The PDK used here is IHP SG13G2 with a modified .lib file: the timing, capacitance and power values were changed, while the .lef, .gds and wire RC files are unchanged. All results below are for the modified .lib, and differ from what the original PDK gives.

### config.mk
export PLATFORM = ihp-sg13g2
export DESIGN_NAME = wb_bus_arbiter
export DESIGN_NICKNAME = d
export VERILOG_FILES = /design/src/rtl/wb_bus_arbiter.sv
export SDC_FILE = /design/constraint.sdc
export NUM_CORES = 1
export LEC_CHECK = 0
export BUFFER_PORTS_ARGS = -buffer_cell sg13g2_buf_4
export CAP_MARGIN = 10
export CORE_MARGIN = 17
export CORE_UTILIZATION = 37
export CTS_BUF_LIST = sg13g2_buf_8
export CTS_CLUSTER_SIZE = 4
export DETAILED_ROUTE_END_ITERATION = 16
export GPL_ROUTABILITY_DRIVEN = 0
export GPL_TIMING_DRIVEN = 1
export LIB_FILES = /design/modified/sg13g2_stdcell_typ_1p20V_25C.lib
export PLACE_DENSITY_LB_ADDON = 0.08
export SYNTH_ARGS = -nofsm -noshare
export SYNTH_HDL_FRONTEND = slang
export SYNTH_SLANG_ARGS = --single-unit
### constraint.sdc
create_clock -name clk -period 3.5 [get_ports clk]
set_input_delay 0.525 -clock clk [delete_from_list [all_inputs] [get_ports clk]]
set_output_delay 0.525 -clock clk [all_outputs]
set_load 0.01 [all_outputs]
### src/rtl/wb_bus_arbiter.sv
`default_nettype none
// ============================================================================
// Module      : wb_bus_arbiter
// Description : Two-master Wishbone B4 classic round-robin arbiter with a
//               per-transfer ack watchdog that terminates hung cycles.
// Revision    : 1.0 - initial release
// ============================================================================
module wb_bus_arbiter #(
  parameter int TIMEOUT = 255,
  parameter int CNT_W   = 16
) (
  input  logic        clk,
  input  logic        rst,
  // instruction master
  input  logic        i_cyc,
  input  logic        i_stb,
  input  logic        i_we,
  input  logic [31:0] i_adr,
  input  logic [31:0] i_dat_w,
  input  logic [3:0]  i_sel,
  output logic        i_ack,
  output logic        i_err,
  output logic [31:0] i_dat_r,
  // data master
  input  logic        d_cyc,
  input  logic        d_stb,
  input  logic        d_we,
  input  logic [31:0] d_adr,
  input  logic [31:0] d_dat_w,
  input  logic [3:0]  d_sel,
  output logic        d_ack,
  output logic        d_err,
  output logic [31:0] d_dat_r,
  // shared bus
  output logic        m_cyc,
  output logic        m_stb,
  output logic        m_we,
  output logic [31:0] m_adr,
  output logic [31:0] m_dat_w,
  output logic [3:0]  m_sel,
  input  logic        m_ack,
  input  logic        m_err,
  input  logic [31:0] m_dat_r
);

  localparam logic [CNT_W-1:0] C_TIMEOUT = CNT_W'(TIMEOUT);

  typedef enum logic [1:0] {
    IDLE  = 2'd0,
    GNT_D = 2'd1,
    GNT_I = 2'd2
  } state_t;

  state_t           r_state;
  state_t           w_next_state;
  logic             r_last_d;      // 1: data master was granted most recently
  logic [CNT_W-1:0] r_cnt;
  logic             r_timed_out;

  logic w_gnt_d, w_gnt_i;
  logic w_d_req, w_i_req;
  logic w_sel_cyc, w_sel_stb;
  logic w_stb_live, w_timeout, w_kill;

  assign w_gnt_d = (r_state == GNT_D);
  assign w_gnt_i = (r_state == GNT_I);
  assign w_d_req = d_cyc & d_stb;
  assign w_i_req = i_cyc & i_stb;

  assign w_sel_cyc = (w_gnt_d & d_cyc) | (w_gnt_i & i_cyc);
  assign w_sel_stb = (w_gnt_d & d_cyc & d_stb) | (w_gnt_i & i_cyc & i_stb);

  // A terminating ack/err in the expiry cycle takes precedence over the watchdog.
  assign w_stb_live = w_sel_stb & ~r_timed_out;
  assign w_timeout  = w_stb_live & ~m_ack & ~m_err & (r_cnt == C_TIMEOUT);
  assign w_kill     = r_timed_out | w_timeout;

  assign m_cyc   = w_sel_cyc & ~w_kill;
  assign m_stb   = w_sel_stb & ~w_kill;
  assign m_we    = w_gnt_d ? d_we    : (w_gnt_i ? i_we    : 1'b0);
  assign m_adr   = w_gnt_d ? d_adr   : (w_gnt_i ? i_adr   : 32'd0);
  assign m_dat_w = w_gnt_d ? d_dat_w : (w_gnt_i ? i_dat_w : 32'd0);
  assign m_sel   = w_gnt_d ? d_sel   : (w_gnt_i ? i_sel   : 4'd0);

  // Terminations arriving after a watchdog expiry belong to a dead cycle.
  assign i_ack   = w_gnt_i & m_ack & ~r_timed_out;
  assign d_ack   = w_gnt_d & m_ack & ~r_timed_out;
  assign i_err   = w_gnt_i & ((m_err & ~r_timed_out) | w_timeout);
  assign d_err   = w_gnt_d & ((m_err & ~r_timed_out) | w_timeout);
  assign i_dat_r = m_dat_r;
  assign d_dat_r = m_dat_r;

  always_comb begin
    w_next_state = r_state;
    case (r_state)
      IDLE: begin
        if (w_d_req && (!w_i_req || !r_last_d)) begin
          w_next_state = GNT_D;
        end else if (w_i_req) begin
          w_next_state = GNT_I;
        end
      end
      GNT_D:   if (!d_cyc) w_next_state = IDLE;
      GNT_I:   if (!i_cyc) w_next_state = IDLE;
      default: w_next_state = IDLE;
    endcase
  end

  always_ff @(posedge clk or negedge rst) begin
    if (!rst) begin
      r_state  <= IDLE;
      r_last_d <= 1'b0;
    end else begin
      r_state <= w_next_state;
      if (r_state == IDLE && w_next_state == GNT_D) begin
        r_last_d <= 1'b1;
      end else if (r_state == IDLE && w_next_state == GNT_I) begin
        r_last_d <= 1'b0;
      end
    end
  end

  always_ff @(posedge clk or negedge rst) begin
    if (!rst) begin
      r_cnt       <= '0;
      r_timed_out <= 1'b0;
    end else begin
      if (r_state == IDLE || !m_stb || m_ack || m_err) begin
        r_cnt <= '0;
      end else begin
        r_cnt <= r_cnt + 1'b1;
      end
      if (r_state == IDLE) begin
        r_timed_out <= 1'b0;
      end else if (w_timeout) begin
        r_timed_out <= 1'b1;
      end
    end
  end

endmodule
`default_nettype wire

### ihp-sg13g2_excerpts/config.mk
# Excerpt of ihp-sg13g2/config.mk
# A value set with ?= is a default, which the design's own settings replace.
export DONT_USE_CELLS += \
sg13g2_lgcp_1 \
sg13g2_sighold \
sg13g2_slgcp_1 \
sg13g2_dfrbp_2
export IO_PLACER_V ?= Metal2
export IO_PLACER_H ?= Metal3
export MIN_ROUTING_LAYER    ?= Metal2
export MAX_ROUTING_LAYER    ?= Metal5
### ihp-sg13g2_excerpts/tech.lef
# Excerpt of ihp-sg13g2/lef/sg13g2_tech.lef
LAYER Metal2
  TYPE ROUTING ;
  DIRECTION VERTICAL ;
  PITCH 0.48 ;
  WIDTH 0.20 ;
END Metal2
LAYER Metal3
  TYPE ROUTING ;
  DIRECTION HORIZONTAL ;
  PITCH 0.42 ;
  WIDTH 0.20 ;
END Metal3
LAYER Metal4
  TYPE ROUTING ;
  DIRECTION VERTICAL ;
  PITCH 0.48 ;
  WIDTH 0.20 ;
END Metal4
LAYER Metal5
  TYPE ROUTING ;
  DIRECTION HORIZONTAL ;
  PITCH 0.42 ;
  WIDTH 0.20 ;
END Metal5
# Excerpt of ihp-sg13g2/lef/sg13g2_stdcell.lef
SITE CoreSite
  CLASS CORE ;
  SIZE 0.48 BY 3.78 ;
END CoreSite
### ihp-sg13g2_excerpts/setRC.tcl
# Excerpt of ihp-sg13g2/setRC.tcl
# kohm/um and pF/um, for estimates until the routed wires are extracted.
set_layer_rc -layer Metal2 -resistance 2.53519E-03 -capacitance 1.69121E-04
set_layer_rc -layer Metal3 -resistance 1.54329E-03 -capacitance 1.82832E-04
set_layer_rc -layer Metal4 -resistance 6.31424E-04 -capacitance 1.66454E-04
set_layer_rc -layer Metal5 -resistance 6.84051E-04 -capacitance 8.57431E-05
set_wire_rc -signal -resistance 2.07259E-03 -capacitance 1.73072E-04
set_wire_rc -clock -resistance 2.48603E-03 -capacitance 1.44812E-04
### ihp-sg13g2_excerpts/modified/cells.lib
/* modified .lib (not the original values) */
/* An excerpt, not the whole library; the values are the modified ones that the flow read. It holds,
   for a selection of cell families, the type with the most instances after synthesis of run 1. It
   also covers part of the worst setup path after layout of run 1. Some of that path's arcs have
   their delay table, with only the index points near the path's slews and loads. Of an arc's
   conditions, only those that set its delay on the path are kept. Further tables are examples, with
   their first few index points only. Everything else is left out. */
/* /design/modified/sg13g2_stdcell_typ_1p20V_25C.lib (modified) */
library (sg13g2_stdcell_typ_1p20V_25C) {
  delay_model : table_lookup;
  capacitive_load_unit (1,pf);
  leakage_power_unit : "1pW";
  time_unit : "1ns";
  voltage_unit : "1V";
  nom_voltage : 1.2;
  power_lut_template (POWER_7x7ds1) {
    variable_1 : input_transition_time;
    variable_2 : total_output_net_capacitance;
  }
  lu_table_template (TIMING_DELAY_7x7ds1) {
    variable_1 : input_net_transition;
    variable_2 : total_output_net_capacitance;
  }
  power_lut_template (passive_POWER_7x1ds1) {
    variable_1 : input_transition_time;
  }
  cell (sg13g2_a22oi_1) {
    area : 10.8486;
    cell_leakage_power : 184.69;
    pin (Y) {
      direction : "output";
      function : "!((A1*A2)+(B1*B2))";
      max_capacitance : 0.3;
      timing () {
        related_pin : "B1";
        timing_sense : negative_unate;
        timing_type : combinational;
        when : "(A1 * !A2)";
        cell_fall (TIMING_DELAY_7x7ds1) {
          index_1 ("0.0966, 0.174, 0.3294");
          index_2 ("0.001, 0.0234");
          values ( \
            "0.0618202, 0.161286", \
            "0.0767121, 0.191288", \
            "0.0968553, 0.24045" \
          );
        }
      }
      internal_power () {
        related_pin : "B2";
        rise_power (POWER_7x7ds1) {
          index_1 ("0.0186, 0.0966");
          index_2 ("0.001, 0.0234");
          values ( \
            "0.00340853, 0.00373039", \
            "0.00305973, 0.00343255" \
          );
        }
      }
    }
    pin (A1) {
      direction : "input";
      capacitance : 0.00344501;
      rise_capacitance : 0.00341943;
      fall_capacitance : 0.00347058;
    }
    pin (A2) {
      direction : "input";
      capacitance : 0.00343622;
      rise_capacitance : 0.00349324;
      fall_capacitance : 0.00337921;
    }
    pin (B1) {
      direction : "input";
      capacitance : 0.00337204;
      rise_capacitance : 0.00352431;
      fall_capacitance : 0.00321978;
    }
    pin (B2) {
      direction : "input";
      capacitance : 0.00334708;
      rise_capacitance : 0.00341746;
      fall_capacitance : 0.00327672;
    }
  }
  cell (sg13g2_and4_1) {
    area : 14.5152;
    cell_leakage_power : 209.634;
    pin (X) {
      direction : "output";
      function : "(A*B*C*D)";
      max_capacitance : 0.3;
      timing () {
        related_pin : "A";
        timing_sense : positive_unate;
        timing_type : combinational;
        cell_rise (TIMING_DELAY_7x7ds1) {
          index_1 ("0.0186, 0.0966, 0.174");
          index_2 ("0.001, 0.0234");
          values ( \
            "0.169537, 0.293009", \
            "0.214351, 0.338845", \
            "0.250953, 0.376814" \
          );
        }
      }
    }
    pin (A) {
      direction : "input";
      capacitance : 0.00241717;
      rise_capacitance : 0.00240353;
      fall_capacitance : 0.0024308;
    }
    pin (B) {
      direction : "input";
      capacitance : 0.00254571;
      rise_capacitance : 0.00258087;
      fall_capacitance : 0.00251054;
    }
    pin (C) {
      direction : "input";
      capacitance : 0.00254101;
      rise_capacitance : 0.00258567;
      fall_capacitance : 0.00249636;
    }
    pin (D) {
      direction : "input";
      capacitance : 0.00254913;
      rise_capacitance : 0.00260342;
      fall_capacitance : 0.00249484;
    }
  }
  cell (sg13g2_buf_1) {
    area : 7.2576;
    cell_leakage_power : 127.968;
    pin (X) {
      direction : "output";
      function : "A";
      max_capacitance : 0.3;
      timing () {
        related_pin : "A";
        timing_sense : positive_unate;
        timing_type : combinational;
        cell_rise (TIMING_DELAY_7x7ds1) {
          index_1 ("0.0966, 0.174, 0.3294, 0.6408, 1.263");
          index_2 ("0.0234, 0.039");
          values ( \
            "0.155197, 0.20059", \
            "0.17761, 0.222917", \
            "0.210812, 0.256033", \
            "0.258968, 0.303802", \
            "0.327779, 0.372531" \
          );
        }
      }
      internal_power () {
        related_pin : "A";
        rise_power (POWER_7x7ds1) {
          index_1 ("0.0186, 0.0966, 0.174");
          index_2 ("0.001, 0.0234");
          values ( \
            "0.00497155, 0.00532825", \
            "0.00473545, 0.00502783", \
            "0.0047685, 0.00498299" \
          );
        }
      }
    }
    pin (A) {
      direction : "input";
      capacitance : 0.00235393;
      rise_capacitance : 0.00238444;
      fall_capacitance : 0.00232341;
    }
  }
  cell (sg13g2_buf_4) {
    area : 14.5152;
    pin (X) {
      direction : "output";
      function : "A";
      max_capacitance : 1.2;
      timing () {
        related_pin : "A";
        timing_sense : positive_unate;
        timing_type : combinational;
        cell_rise (TIMING_DELAY_7x7ds1) {
          index_1 ("0.0186, 0.0966, 0.174");
          index_2 ("0.001, 0.0936, 0.156");
          values ( \
            "0.0736972, 0.152331, 0.198114", \
            "0.117064, 0.196928, 0.242473", \
            "0.147752, 0.230187, 0.275556" \
          );
        }
      }
    }
    pin (A) {
      direction : "input";
      capacitance : 0.00385024;
      rise_capacitance : 0.00401357;
      fall_capacitance : 0.00368691;
    }
  }
  cell (sg13g2_dfrbpq_1) {
    area : 48.9888;
    cell_leakage_power : 592.199;
    pin (Q) {
      direction : "output";
      function : "IQ";
      max_capacitance : 0.3;
      timing () {
        related_pin : "CLK";
        timing_sense : non_unate;
        timing_type : rising_edge;
        cell_rise (TIMING_DELAY_7x7ds1) {
          index_1 ("0.0186, 0.0966, 0.174");
          index_2 ("0.0234, 0.039");
          values ( \
            "0.299101, 0.357577", \
            "0.350598, 0.409231", \
            "0.385088, 0.443706" \
          );
        }
      }
    }
    pin (CLK) {
      direction : "input";
      capacitance : 0.00365598;
      rise_capacitance : 0.00391954;
      fall_capacitance : 0.00334848;
      internal_power () {
        rise_power (passive_POWER_7x1ds1) {
          index_1 ("0.0186, 0.0966");
          values ( \
            "0.0107154, 0.0103407" \
          );
        }
      }
    }
    pin (D) {
      direction : "input";
      capacitance : 0.0018739;
      rise_capacitance : 0.00186058;
      fall_capacitance : 0.00188723;
    }
    pin (RESET_B) {
      direction : "input";
      capacitance : 0.00671439;
      rise_capacitance : 0.0067275;
      fall_capacitance : 0.00670346;
    }
    ff (IQ,IQN) {
      clear : "RESET_B'";
      clocked_on : "CLK";
      next_state : "D";
    }
  }
  cell (sg13g2_inv_1) {
    area : 5.4432;
    cell_leakage_power : 80.0141;
    pin (Y) {
      direction : "output";
      function : "!(A)";
      max_capacitance : 0.3;
      timing () {
        related_pin : "A";
        timing_sense : negative_unate;
        timing_type : combinational;
        cell_rise (TIMING_DELAY_7x7ds1) {
          index_1 ("0.0186, 0.0966");
          index_2 ("0.001, 0.0234, 0.039");
          values ( \
            "0.0199478, 0.08235, 0.124293", \
            "0.0386384, 0.123558, 0.167172" \
          );
        }
      }
    }
    pin (A) {
      direction : "input";
      capacitance : 0.00318287;
      rise_capacitance : 0.00324031;
      fall_capacitance : 0.00312544;
    }
  }
  cell (sg13g2_nand2_1) {
    area : 7.2576;
    cell_leakage_power : 80.4331;
    pin (Y) {
      direction : "output";
      function : "!(A*B)";
      max_capacitance : 0.3;
      timing () {
        related_pin : "A";
        timing_sense : negative_unate;
        timing_type : combinational;
        cell_rise (TIMING_DELAY_7x7ds1) {
          index_1 ("0.0186, 0.0966");
          index_2 ("0.001, 0.0234");
          values ( \
            "0.0263529, 0.100758", \
            "0.0506985, 0.150235" \
          );
        }
      }
    }
    pin (A) {
      direction : "input";
      capacitance : 0.00380943;
      rise_capacitance : 0.00386448;
      fall_capacitance : 0.00375437;
    }
    pin (B) {
      direction : "input";
      capacitance : 0.00393112;
      rise_capacitance : 0.00408676;
      fall_capacitance : 0.00377546;
    }
  }
  cell (sg13g2_nor2_1) {
    area : 7.2576;
    cell_leakage_power : 92.8743;
    pin (Y) {
      direction : "output";
      function : "!(A+B)";
      max_capacitance : 0.3;
    }
    pin (A) {
      direction : "input";
      capacitance : 0.00361841;
      rise_capacitance : 0.00358449;
      fall_capacitance : 0.00365232;
    }
    pin (B) {
      direction : "input";
      capacitance : 0.00347368;
      rise_capacitance : 0.0035614;
      fall_capacitance : 0.00338595;
    }
  }
  cell (sg13g2_nor2b_1) {
    area : 9.072;
    pin (Y) {
      direction : "output";
      function : "!(A+!B_N)";
      max_capacitance : 0.3;
      timing () {
        related_pin : "B_N";
        timing_sense : positive_unate;
        timing_type : combinational;
        cell_rise (TIMING_DELAY_7x7ds1) {
          index_1 ("0.174, 0.3294");
          index_2 ("0.0234, 0.039, 0.0648");
          values ( \
            "0.364804, 0.491757, 0.70132", \
            "0.409172, 0.536422, 0.74603" \
          );
        }
      }
    }
    pin (A) {
      direction : "input";
      capacitance : 0.00347894;
      rise_capacitance : 0.00356688;
      fall_capacitance : 0.003391;
    }
    pin (B_N) {
      direction : "input";
      capacitance : 0.00269646;
      rise_capacitance : 0.00273239;
      fall_capacitance : 0.00266053;
    }
  }
  cell (sg13g2_o21ai_1) {
    area : 9.072;
    cell_leakage_power : 154.501;
    pin (Y) {
      direction : "output";
      function : "!((A1+A2)*B1)";
      max_capacitance : 0.3;
      timing () {
        related_pin : "A1";
        timing_sense : negative_unate;
        timing_type : combinational;
        cell_rise (TIMING_DELAY_7x7ds1) {
          index_1 ("0.0186, 0.0966");
          index_2 ("0.001, 0.0234, 0.039");
          values ( \
            "0.0688467, 0.230336, 0.340914", \
            "0.0982087, 0.263713, 0.374582" \
          );
        }
      }
    }
    pin (A1) {
      direction : "input";
      capacitance : 0.00502361;
      rise_capacitance : 0.00516163;
      fall_capacitance : 0.00488559;
    }
    pin (A2) {
      direction : "input";
      capacitance : 0.00497749;
      rise_capacitance : 0.00525603;
      fall_capacitance : 0.00469895;
    }
    pin (B1) {
      direction : "input";
      capacitance : 0.00478235;
      rise_capacitance : 0.00491643;
      fall_capacitance : 0.00464826;
    }
  }
  cell (sg13g2_or3_1) {
    area : 12.7008;
    cell_leakage_power : 101.196;
    pin (X) {
      direction : "output";
      function : "(A+B+C)";
      max_capacitance : 0.3;
      timing () {
        related_pin : "A";
        timing_sense : positive_unate;
        timing_type : combinational;
        cell_rise (TIMING_DELAY_7x7ds1) {
          index_1 ("0.0186, 0.0966, 0.174");
          index_2 ("0.001, 0.0234");
          values ( \
            "0.0968346, 0.198296", \
            "0.158163, 0.260215", \
            "0.199858, 0.303549" \
          );
        }
      }
    }
    pin (A) {
      direction : "input";
      capacitance : 0.00303525;
      rise_capacitance : 0.00304763;
      fall_capacitance : 0.00302288;
    }
    pin (B) {
      direction : "input";
      capacitance : 0.00295733;
      rise_capacitance : 0.00300032;
      fall_capacitance : 0.00291433;
    }
    pin (C) {
      direction : "input";
      capacitance : 0.0028116;
      rise_capacitance : 0.00292429;
      fall_capacitance : 0.00269893;
    }
  }
  cell (sg13g2_xnor2_1) {
    area : 14.5152;
    cell_leakage_power : 239.563;
    pin (Y) {
      direction : "output";
      function : "!(A^B)";
      max_capacitance : 0.3;
      timing () {
        related_pin : "A";
        timing_sense : non_unate;
        timing_type : combinational;
        cell_rise (TIMING_DELAY_7x7ds1) {
          index_1 ("0.0186, 0.0966");
          index_2 ("0.001, 0.0234, 0.039");
          values ( \
            "0.0641874, 0.21997, 0.326089", \
            "0.0966866, 0.257928, 0.364477" \
          );
        }
      }
    }
    pin (A) {
      direction : "input";
      capacitance : 0.00562179;
      rise_capacitance : 0.00565498;
      fall_capacitance : 0.0055886;
    }
    pin (B) {
      direction : "input";
      capacitance : 0.00508831;
      rise_capacitance : 0.00510961;
      fall_capacitance : 0.00506701;
    }
  }
}
(results with the modified .lib)
# After elaboration in Yosys (flattened, before gate mapping)
# Index checks and enable logic that the tools add are counted.
# word_totals
inputBits	178
word_cells	68
register_bits	20
out_inout_bits	139
# op_classes
muxes	18
add_sub_neg	1
eq_ne	5
n_bitwise	27
n_reduce_logical	13
# op_table
operator	n
$mux 32	4
$and 1x1->1	19
$add 16x1->16 const B	1
$eq 16x8->1 const B	1
$mux 16	1
$mux 2	4
$mux 4	2
$mux 1	6
$pmux 2 s3	1
$eq 2x1->1 const B	2
$eq 2x2->1 const B	2
$logic_or 1x1->1	4
$not 1->1	4
$or 1x1->1	4
$reduce_bool 2->1	2
$logic_and 1x1->1	3
$logic_not 1->1	3
$logic_not 2->1	1

# Longest topological paths before layout
# Gate-level depths: netlist of run 1.
# depth
ltp_word	16
ltp_mapped	7
depth_no_buf	4

# Worst setup path after synthesis of run 1
# Ideal clock, no wire load.
# synth_path
path_kind	reg-to-output
from	register r_cnt[0]
to	output d_err
path_slack_ns	1.714
stages_incl_launch_ff	6
t_arrival_ns	1.261
t_required_ns	2.975
n_path_buf	1
path_cell_list	dfrbpq_1 > and4_1 > buf_2 > nand4_1 > or3_1 > a21oi_1
# synth_between
elab_chain_cells	4
# synth_rtl
item	line	source
start, declared	57	logic [CNT_W-1:0] r_cnt;
start signal, assigned	131	r_cnt <= r_cnt + 1'b1;
$eq 16x8->1	75	assign w_timeout = w_stb_live & ~m_ack & ~m_err & (r_cnt == C_TIMEOUT);
$and 1x1->1	75	
$or 1x1->1	89	assign d_err = w_gnt_d & ((m_err & ~r_timed_out) | w_timeout);
$and 1x1->1	89	
end, declared	32	output logic d_err,
# Every way passes these cells.

# Worst setup path in the final report of run 1
# layout_path
from	register r_state[0]
to	output m_dat_w[28]
# layout_between
elab_chain_cells	3
# layout_rtl
item	line	source
start, declared	54	state_t r_state;
start signal, assigned	114	r_state <= w_next_state;
$eq 2x2->1	66	assign w_gnt_i = (r_state == GNT_I);
$mux 32	82	assign m_dat_w = w_gnt_d ? d_dat_w : (w_gnt_i ? i_dat_w : 32'd0);
$mux 32 (*)	82	
end, declared	39	output logic [31:0] m_dat_w,
# Mark *: on every way between the ends. The rest lies on a longest branch, timed or not.

# Use of the excerpt's cells after synthesis of run 1
# synth_cells_by_type
cell	n	total_area_um2
buf_1	79	573.4
inv_1	73	397.4
a22oi_1	71	770.3
dfrbpq_1	20	979.8
nor2_1	10	72.6
nand2_1	9	65.3
xnor2_1	7	101.6
nor2b_1	4	36.3
and4_1	2	29.0
or3_1	2	25.4
o21ai_1	1	9.1
other types (14)	56	633.2
all cells	334	3693.2

# Worst setup path after layout of run 1, arc by arc
# With extracted wires. A load is pins plus wire; the timer also models wire resistance, so a delay can differ from the table's value at that load.
# layout_launch
path_kind	reg-to-output
launch_clk_at_ns	0.1470
# layout_arcs
cell	arc	edges	wire_delay_in_ns	input_slew_ns	load_cap_pF	cell_delay_ns	out_arrival_ns
dfrbpq_1	CLK->Q	rise->rise	0.0000	0.0276	0.0377	0.3583	0.5053
nor2b_1	B_N->Y	rise->rise	0.0001	0.2130	0.0296	0.4260	0.9314
buf_1	A->X	rise->rise	0.0003	0.3677	0.0387	0.2608	1.1925
buf_1	A->X	rise->rise	0.0007	0.1708	0.0334	0.2053	1.3984
buf_1	A->X	rise->rise	0.0003	0.1477	0.0363	0.2074	1.6061
a22oi_1	B1->Y	rise->fall	0.0004	0.1599	0.0054	0.0961	1.7026
inv_1	A->Y	fall->rise	0.0001	0.0687	0.0057	0.0480	1.7506
buf_4	A->X	rise->rise	0.0001	0.0382	0.0144	0.0959	1.8466
# layout_path_end
t_arrival_ns	1.8469
t_required_ns	2.9750
path_slack_ns	1.1281

(results with the modified .lib)
==> flow_metrics.env, run 1 <==
export IMPL_status="completed"
export IMPL_numCtsBuffers=5
export IMPL_via_count=2890
export IMPL_ioPinCount=317
export IMPL_max_freq_mhz=422
export IMPL_core_um2=9390
export IMPL_grt_pass1_wl_um=22900
export IMPL_via_per_inst=5.78
export IMPL_drc=0
export IMPL_hold_violations=0
export IMPL_clk_pin_slew_ps=30
export IMPL_synth_seq_cells=20
export IMPL_cp_end_kind="primary output"
export IMPL_grt_use_total_pct=12.2
export IMPL_nWellTaps=0
export IMPL_regToRegSetupSlack_ps=1390
export IMPL_cp_start_kind="flop"
export IMPL_reg2regPathDepth=5
export IMPL_grt_pass1_vias=2862
export IMPL_cts_resized=0
export IMPL_io_buffers=220
export IMPL_hp_class="reg2reg"
export IMPL_initial_core_util_pct=39.4
export IMPL_syn_area_um2=3700
export IMPL_dieArea_um2=17900
export IMPL_mostFrequentLayoutCell="buf_4"
export IMPL_critPathMaxFanout=8
export IMPL_post_cts_setup_buffer_count=0
export IMPL_fin_crit_sh_pct=67.8
export IMPL_arrival_ps=1850
export IMPL_final_antenna_net_count=0
export IMPL_p_leak_nw=314
export IMPL_whs_path_depth=1
export IMPL_synth_cell_type_count=25
export IMPL_grt_overflow=0
export IMPL_drive_gt1_share_pct=47.0
export IMPL_dp_hpwl_um=14800
export IMPL_crit_type="reg2out"
export IMPL_root_buffer="buf_8"
export IMPL_ctsHoldBuffers=0
export IMPL_cp_required_ps=2970
export IMPL_final_util_pct=69.7
export IMPL_n_fill_cell=486
export IMPL_die_x_um=134
export IMPL_period_needed_ps=2370
export IMPL_routed_wl_um=16400
export IMPL_area_delta_synth_final_pct=77.0
export IMPL_final_nets=680
export IMPL_drv_slew=0
export IMPL_setup_viol_count_final=0
export IMPL_timing_rr_start="r_state[0]$_DFF_PN0_"
export IMPL_final_cell_mix="220 x buf_4, 73 x inv_1, 71 x a22oi_1"
export IMPL_cts_tree="built"
export IMPL_cts_sinks=20
export IMPL_clk_path_buf_depth=2
export IMPL_final_cell_count_no_fill=500
export IMPL_fin_tns_setup_ps=0
export IMPL_cp_startpoint="r_state[0]$_DFF_PN0_"
export IMPL_hold_worst_slack_ps=397
export IMPL_antenna_found_initial=0
export IMPL_syn_nets=512
export IMPL_synth_seq_area_share_pct=26.5
export IMPL_yosysWarnings=1
export IMPL_drv_cap=0
export IMPL_p_total_mw=0.833
export IMPL_diodes=0
export IMPL_wire_per_inst_um=32.7
export IMPL_dp_cells=495
export IMPL_drtIter0Drc=252
export IMPL_drv_fanout=0
export IMPL_dieHeight_um=134
export IMPL_drt_first_pass_iters=4
export IMPL_hold_start="r_last_d$_DFFE_PN0P_"
export IMPL_num_rows=25
export IMPL_grt_max_degree=9
export IMPL_p_per_area_nw_per_um2=127
export IMPL_vdd_ir_drop_worst_uv=1580
export IMPL_rsz0062_at_grt="false"
export IMPL_ctsHtreeMaxLevel=2
export IMPL_tightest_slew_ps=452
export IMPL_hold_end="r_last_d$_DFFE_PN0P_"
export IMPL_finClkSkew_ps=1.61
export IMPL_netlist_instances=334
export IMPL_slew_limit_headroom_pct=82.0
export IMPL_r2r_end="r_cnt[1]$_DFF_PN0_"
export IMPL_avgSynthCellArea_um2=11.1
export IMPL_clkLatencyLatePin_ps=150
## per-stage QoR
| step | setup slack (ps) | area, um^2 |
|---|---|---|
| floorplan | 1710 | 3700 |
| global placement | 1370 | 6420 |
| detailed placement | 1310 | 6420 |
| CTS | 1130 | 6540 |
| global route | 976 | 6540 |
| finish | 1130 | 6540 |
## flip-flops by register name (all words and copies together), names as in the netlist
| name | cells |
|---|---|
| r_last_d | 1 |
| r_state | 2 |
| r_timed_out | 1 |
| r_cnt | 16 |
## worst max-delay path, stage by stage (launching register included)
cell,delay [ps]
dfrbpq_1,360
nor2b_1,430
buf_1,260
buf_1,210
buf_1,210
a22oi_1,100
inv_1,50
buf_4,100
## cell usage after synthesis, drive strengths merged
library cell / number / area [um^2]
o21ai: 1 / 9.07
xnor2: 7 / 102
nand2b: 3 / 27.2
nor4: 6 / 76.2
a22oi: 71 / 770
or3: 2 / 25.4
nand3: 7 / 63.5
and4: 2 / 29.0
nor2b: 4 / 36.3
nand3b: 1 / 12.7
nor2: 19 / 171
inv: 73 / 397
nand4: 5 / 54.4
xor2: 7 / 102
a21o: 2 / 25.4
nand2: 9 / 65.3
a21oi: 5 / 45.4
and2: 2 / 18.1
buf: 83 / 639
nor3: 5 / 45.4
dfrbpq: 20 / 980
## worst max-delay path by stage
| stage | to | cells past startpoint | slack, ps |
|---|---|---|---|
| 2_1_floorplan | d_err | 5 | 1710 |
| 4_1_cts | m_dat_w[28] | 7 | 1130 |
| 3_3_place_gp | m_sel[0] | 7 | 1370 |
| 3_5_place_dp | m_dat_w[28] | 7 | 1310 |
| 5_1_grt | m_dat_w[24] | 7 | 980 |
| 6_report | m_dat_w[28] | 7 | 1130 |
## kinds of logic (layout without fill, tap and decap cells)
group,Yosys count,in the layout,synth area share [%]
and+or+nand+nor,65,65,16.9
AOI/OAI and AO/OA,79,79,23.0
xor gates and xnor gates,14,14,5.50
DFF,20,20,26.5
buffers and inverters,156,322,28.1
## layout make-up
| type | count | area, um^2 | share of cell area [%] |
|---|---|---|---|
| timing repair buffer | 244 | 3370 | 51.5 |
| multi-input combinational | 158 | 1680 | 25.7 |
| clock buffer | 5 | 118 | 1.80 |
| inverter | 73 | 397 | 6.07 |
| sequential | 20 | 980 | 15.0 |
## metal layers
layer | global-route usage (%) | routed length, um
Metal3 | 17.3 | 6700
Metal4 | 1.02 | 859
Metal2 | 32.5 | 8810
Metal5 | 0 | 0
## power by group
| part | total [mW] | switching, mW | internal (mW) |
|---|---|---|---|
| Clock | 0.157 | 0.0655 | 0.0916 |
| Combinational | 0.363 | 0.164 | 0.199 |
| Sequential | 0.313 | 0.00514 | 0.308 |
Note: power is estimated with default switching activity, not from simulation.
==> inputs of run 2 (changes only) <==
--- a/config.mk
+++ b/config.mk
@@ -8,7 +8,7 @@
 export BUFFER_PORTS_ARGS = -buffer_cell sg13g2_buf_4
 export CAP_MARGIN = 10
 export CORE_MARGIN = 17
-export CORE_UTILIZATION = 37
+export CORE_UTILIZATION = 31
 export CTS_BUF_LIST = sg13g2_buf_8
 export CTS_CLUSTER_SIZE = 4
 export DETAILED_ROUTE_END_ITERATION = 16
==> constraint.sdc (replaced) <==
create_clock -name clk -period 1.9 [get_ports clk]
set_input_delay 0.285 -clock clk [delete_from_list [all_inputs] [get_ports clk]]
set_output_delay 0.285 -clock clk [all_outputs]
set_load 0.01 [all_outputs]
(results with the modified .lib)
==> run 2 against run 1 <==
  * Non-clock buffer count increased by 17
  * Worst setup slack got worse by 1000 ps
  * Via count is 1.1% lower
  * Count of clock-buffer cells in the layout unchanged
  * Critical path type unchanged
==> flow_metrics.env, run 2 (synthesized netlist as in run 1, its figures left out) <==
export IMPL_finClkSkew_ps=2.55
export IMPL_drv_cap=0
export IMPL_critPathMaxFanout=8
export IMPL_metal3_length_um=6070
export IMPL_cp_required_ps=1620
export IMPL_crit_chain="nor2b_2 -> buf_1 -> buf_1 -> buf_1 -> a22oi_1 -> inv_1 -> buf_4"
export IMPL_hp_class="in2reg"
export IMPL_dpl_worst_slack_ps=99.5
export IMPL_p_per_area_nw_per_um2=228
export IMPL_tightest_slew_ps=387
export IMPL_largest_reg_flops=16
export IMPL_drc=0
export IMPL_drtIter0Drc=180
export IMPL_wirelength_metal2_um=8930
export IMPL_core_um2=11500
export IMPL_crit_type="reg2out"
export IMPL_period_needed_ps=1790
export IMPL_initial_core_util_pct=32.2
export IMPL_vdd_ir_drop_worst_uv=6050
export IMPL_final_cell_mix="220 x buf_4, 73 x inv_1, 71 x a22oi_1"
export IMPL_drv_slew=0
export IMPL_nWellTaps=0
export IMPL_clk_path_buf_depth=2
export IMPL_rsz0062_at_grt="false"
export IMPL_grt_pass1_vias=2803
export IMPL_dp_hpwl_um=14100
export IMPL_area_delta_synth_final_pct=81.8
export IMPL_diodes=0
export IMPL_ioPinCount=317
export IMPL_hold_worst_slack_ps=346
export IMPL_grt_use_total_pct=9.86
export IMPL_p_total_mw=1.53
export IMPL_grt_overflow=0
export IMPL_cts_sinks=20
export IMPL_ctsHoldBuffers=0
export IMPL_root_buffer="buf_8"
export IMPL_setup_ws_ps=113
export IMPL_cpMostUsedCell="buf_1"
export IMPL_p_leak_nw=480
export IMPL_routed_wl_um=15500
export IMPL_via_per_inst=5.53
export IMPL_final_nets=697
export IMPL_regMostFlops="r_cnt"
export IMPL_antenna_found_initial=0
export IMPL_hold_violations=0
export IMPL_mostFrequentLayoutCell="buf_4"
export IMPL_cp_start_kind="flop"
export IMPL_setup_viol_count_final=0
export IMPL_drv_fanout=0
export IMPL_max_stage_delay_ps=340
export IMPL_arrival_ps=1500
export IMPL_path_buf_inv=5
export IMPL_clkLatencyLatePin_ps=140
export IMPL_drive_gt1_share_pct=48.5
export IMPL_dieArea_um2=20500
export IMPL_via_count=2857
export IMPL_largestRegisters="r_cnt: 16 flops, r_state: 2 flops"
export IMPL_status="completed"
export IMPL_grt_pass1_wl_um=21900
export IMPL_cp_end_kind="primary output"
export IMPL_grt_max_degree=9
export IMPL_routed_wl_metal4_um=518
export IMPL_final_antenna_net_count=0
export IMPL_cpMaxStageDelayCell="dfrbpq_1"
export IMPL_numCtsBuffers=5
export IMPL_dieHeight_um=143
export IMPL_fin_crit_sh_pct=94.1
export IMPL_critical_path_top_delay_family="buffers and inverters"
export IMPL_ctsHtreeMaxLevel=2
export IMPL_cts_tree="built"
export IMPL_max_freq_mhz=560
export IMPL_fin_tns_setup_ps=0
export IMPL_clk_pin_slew_ps=30
export IMPL_die_x_um=143
export IMPL_num_rows=28
export IMPL_drt_first_pass_iters=6
export IMPL_wire_per_inst_um=30.0
export IMPL_io_buffers=220
export IMPL_slew_limit_headroom_pct=84.6
==> run 2: changes by cell type in the layout (fill, tap and decap cells not counted), sizes merged <==
cell	before	now
buf	249	266
==> run 2: final cells by class <==
cell class | count | area, um^2
inverters | 73 | 397
multi-input cells | 158 | 1710
flip-flops and latches | 20 | 992
clock buffers | 5 | 118
fillers | 634 | 4760
repair buffers | 261 | 3500
==> run 2: metrics by stage <==
step	instance area, um^2	cells	util [%]
floorplan	3700	334	-
global placement	6510	506	56.7
detailed placement	6510	506	56.7
CTS	6640	513	57.8
global route	6720	517	58.5
finish	6720	517	58.5
==> run 2: layer usage <==
layer | part of all wire, % | vias to the layer above | track usage, %
Metal5 | 0 | - | 0
Metal4 | 3.3 | 2 | 1.25
Metal3 | 39 | 91 | 13.3
Metal2 | 58 | 1335 | 26.7
Metal1 | - | 1429 | -
==> run 2: repair_timing <==
item / CTS / global route
pin swaps: 2 / 4
resized for setup: 0 / 14
gates cloned: 0 / 0
setup endpoints to repair: 4 / 44
endpoints found under the hold margin: 0 / 0
setup buffers: 2 / 4
==> run 2: power breakdown <==
part	total [mW]	switching, mW	internal, mW
Clock	0.288	0.118	0.169
Combinational	0.672	0.299	0.373
Sequential	0.575	0.00732	0.567
==> run 2: final timing paths <==
kind	startpoint	to	slack [ps]	cells after the start
hold / removal	i_cyc	r_state[1]$_DFF_PN0_	350	3
hold reg to reg	r_last_d$_DFFE_PN0P_	r_last_d$_DFFE_PN0P_	390	1
max in group asynchronous	rst	r_last_d$_DFFE_PN0P_	1180	2
setup / recovery	r_state[1]$_DFF_PN0_	m_adr[23]	110	7
setup reg to reg	r_cnt[4]$_DFF_PN0_	r_cnt[14]$_DFF_PN0_	270	5
min in group asynchronous	rst	r_cnt[5]$_DFF_PN0_	390	1
==> run 2: tightest hold or removal path, stage by stage <==
cell and delay, ps:
buf_4 70, inv_1 30, nor3_1 50
==> inputs of run 3 (changes only) <==
--- a/config.mk
+++ b/config.mk
@@ -9,7 +9,6 @@
 export CAP_MARGIN = 10
 export CORE_MARGIN = 17
 export CORE_UTILIZATION = 31
-export CTS_BUF_LIST = sg13g2_buf_8
 export CTS_CLUSTER_SIZE = 4
 export DETAILED_ROUTE_END_ITERATION = 16
 export GPL_ROUTABILITY_DRIVEN = 0
(results with the modified .lib)
==> run 3 against run 2 <==
  * Critical path depth decreased by 2
  * Clock skew increased by 1.9 ps
  * Core utilization increased by 0.095 points
  * First-iteration DRC count increased by 5.0%
  * Sequential share of layout area increased by 0.057 points
  * Count of clock-buffer cells in the layout unchanged
  * Non-clock buffer count increased by 5
  * Maximum frequency decreased by 0.97%
  * Sequential power about the same
  * Hold slack got worse by 56 ps
  * Cell count increased by 0.97%
==> flow_metrics.env, run 3 (synthesized netlist as in run 1, its figures left out) <==
export IMPL_cp_required_ps=1620
export IMPL_vdd_ir_drop_worst_uv=3890
export IMPL_arrival_ps=1520
export IMPL_grt_pass1_wl_um=22000
export IMPL_hold_worst_slack_ps=290
export IMPL_final_cell_mix="225 x buf_4, 73 x inv_1, 71 x a22oi_1"
export IMPL_drv_slew=0
export IMPL_regMostFlops="r_cnt"
export IMPL_via_per_inst=5.47
export IMPL_drc=0
export IMPL_area_delta_synth_final_pct=82.1
export IMPL_power_frac_clock_pct=13.0
export IMPL_p_switching_mw=0.409
export IMPL_cp_end_kind="primary output"
export IMPL_cp_num_cells=5
export IMPL_sequentialPowerShare_pct=39.9
export IMPL_drive_gt1_share_pct=49.8
export IMPL_core_um2=11500
export IMPL_num_rows=28
export IMPL_largest_reg_flops=16
export IMPL_ioPinCount=317
export IMPL_grt_pass1_vias=2797
export IMPL_cts_tree="built"
export IMPL_final_util_pct=58.6
export IMPL_drtIter0Drc=189
export IMPL_hold_violations=0
export IMPL_combPwrFrac_pct=47.2
export IMPL_numCtsBuffers=5
export IMPL_timing_rr_start="r_cnt[4]$_DFF_PN0_"
export IMPL_period_needed_ps=1800
export IMPL_largestRegisters="r_cnt: 16 flops, r_state: 2 flops"
export IMPL_rsz0062_at_grt="true"
export IMPL_setup_viol_count_final=0
export IMPL_clk_pin_slew_ps=40
export IMPL_path_buf_inv=1
export IMPL_critPathCapture="i_err"
export IMPL_via_count=2854
export IMPL_dieHeight_um=143
export IMPL_max_freq_mhz=554
export IMPL_drv_fanout=0
export IMPL_status="completed"
export IMPL_antenna_found_initial=0
export IMPL_reg2regPathDepth=5
export IMPL_root_buffer="buf_4"
export IMPL_io_buffers=220
export IMPL_dieArea_um2=20500
export IMPL_r2r_end="r_cnt[14]$_DFF_PN0_"
export IMPL_p_per_area_nw_per_um2=214
export IMPL_grt_max_degree=9
export IMPL_crit_type="reg2out"
export IMPL_tightest_slew_ps=391
export IMPL_drt_first_pass_iters=6
export IMPL_fin_crit_sh_pct=95.0
export IMPL_cp_startpoint="r_cnt[10]$_DFF_PN0_"
export IMPL_cp_start_kind="flop"
export IMPL_diodes=0
export IMPL_wire_per_inst_um=29.8
export IMPL_die_x_um=143
export IMPL_critical_path_top_delay_family="simple AND/OR/NAND/NOR gates"
export IMPL_routed_wl_um=15600
export IMPL_grt_overflow=0
export IMPL_crit_chain="nor4_2 -> nand4_1 -> or3_1 -> a21oi_1 -> buf_4"
export IMPL_ctsHtreeMaxLevel=2
export IMPL_p_leak_nw=479
export IMPL_final_antenna_net_count=0
export IMPL_max_stage_delay_ps=330
export IMPL_hold_start="i_cyc"
export IMPL_grt_use_total_pct=9.96
export IMPL_regToRegSetupSlack_ps=270
export IMPL_slew_limit_headroom_pct=84.4
export IMPL_hp_class="in2reg"
export IMPL_final_nets=702
export IMPL_finClkSkew_ps=4.43
export IMPL_cpMaxStageDelayCell="or3_1"
export IMPL_nWellTaps=0
export IMPL_drv_cap=0
export IMPL_initial_core_util_pct=32.2
export IMPL_cts_sinks=20
export IMPL_mostFrequentLayoutCell="buf_4"
export IMPL_ctsHoldBuffers=0
export IMPL_clk_path_buf_depth=2
export IMPL_intPower_mw=1.03
export IMPL_critPathMaxFanout=5
export IMPL_clkLatencyLatePin_ps=200
export IMPL_sw_frac_of_total_pct=28.5
export IMPL_dp_hpwl_um=14100
run 3: cell types whose count changed in the layout (fill, tap and decap cells not counted):
cell      before  now
a21oi_1        5    4
a21oi_2        0    1
buf_2          5   10
buf_4        220  225
buf_8          5    0
dfrbpq_1      13   10
dfrbpq_2       7   10
run 3: cell type report:
type	instances	area (um^2)
fillers	631	4750
repair buffers	266	3550
multi-input cells	158	1720
flip-flops and latches	20	998
inverters	73	397
clock buffers	5	72.6
run 3: worst min-delay path, cell delays in order:
cell    delay (ps)
buf_4           70
inv_1           30
nor3_1          50
run 3: power by group through the flow:
stage	sequential, mW	combinational (mW)	clock [mW]
after floorplan	0.577	0.291	0
after global placement	0.579	0.663	0
after detailed placement	0.579	0.669	0
after CTS	0.572	0.674	0.190
after global routing	0.573	0.729	0.205
final	0.573	0.678	0.186
run 3: worst min-delay path by stage:
stage / end / slack [ps] / cells after the start
2_1_floorplan: r_last_d$_DFFE_PN0P_ / 370 / 1
4_1_cts: r_state[1]$_DFF_PN0_ / 290 / 3
3_5_place_dp: r_last_d$_DFFE_PN0P_ / 380 / 1
5_1_grt: r_state[1]$_DFF_PN0_ / 300 / 3
3_3_place_gp: r_last_d$_DFFE_PN0P_ / 390 / 1
6_report: r_state[1]$_DFF_PN0_ / 290 / 3
run 3: repair_timing:
| action | 4_1_cts | 5_1_grt |
|---|---|---|
| setup buffers | 2 | 9 |
| gates resized for setup | 5 | 19 |
| setup endpoints to repair | 11 | 37 |
| pin swaps | 1 | 6 |
run 3: through the flow:
stage	std cells	setup WS (ps)	cell area (um^2)	power, mW	setup TNS, ps
2_1_floorplan	334	354	3700	0.868	0
3_3_place_gp	506	122	6510	1.24	0
3_5_place_dp	506	99.5	6510	1.25	0
4_1_cts	513	14.1	6620	1.44	0
5_1_grt	522	-30.0	6730	1.51	-52.8
6_report	522	95.2	6730	1.44	0
run 3: routing by layer:
layer | share of wire [%] | routed length (um) | global-route usage [%] | up-vias
Metal5 | 0.051 | 8 | 0 | -
Metal1 | - | - | - | 1438
Metal4 | 3.3 | 509 | 1.25 | 4
Metal3 | 39 | 6020 | 13.2 | 85
Metal2 | 58 | 9040 | 27.1 | 1327
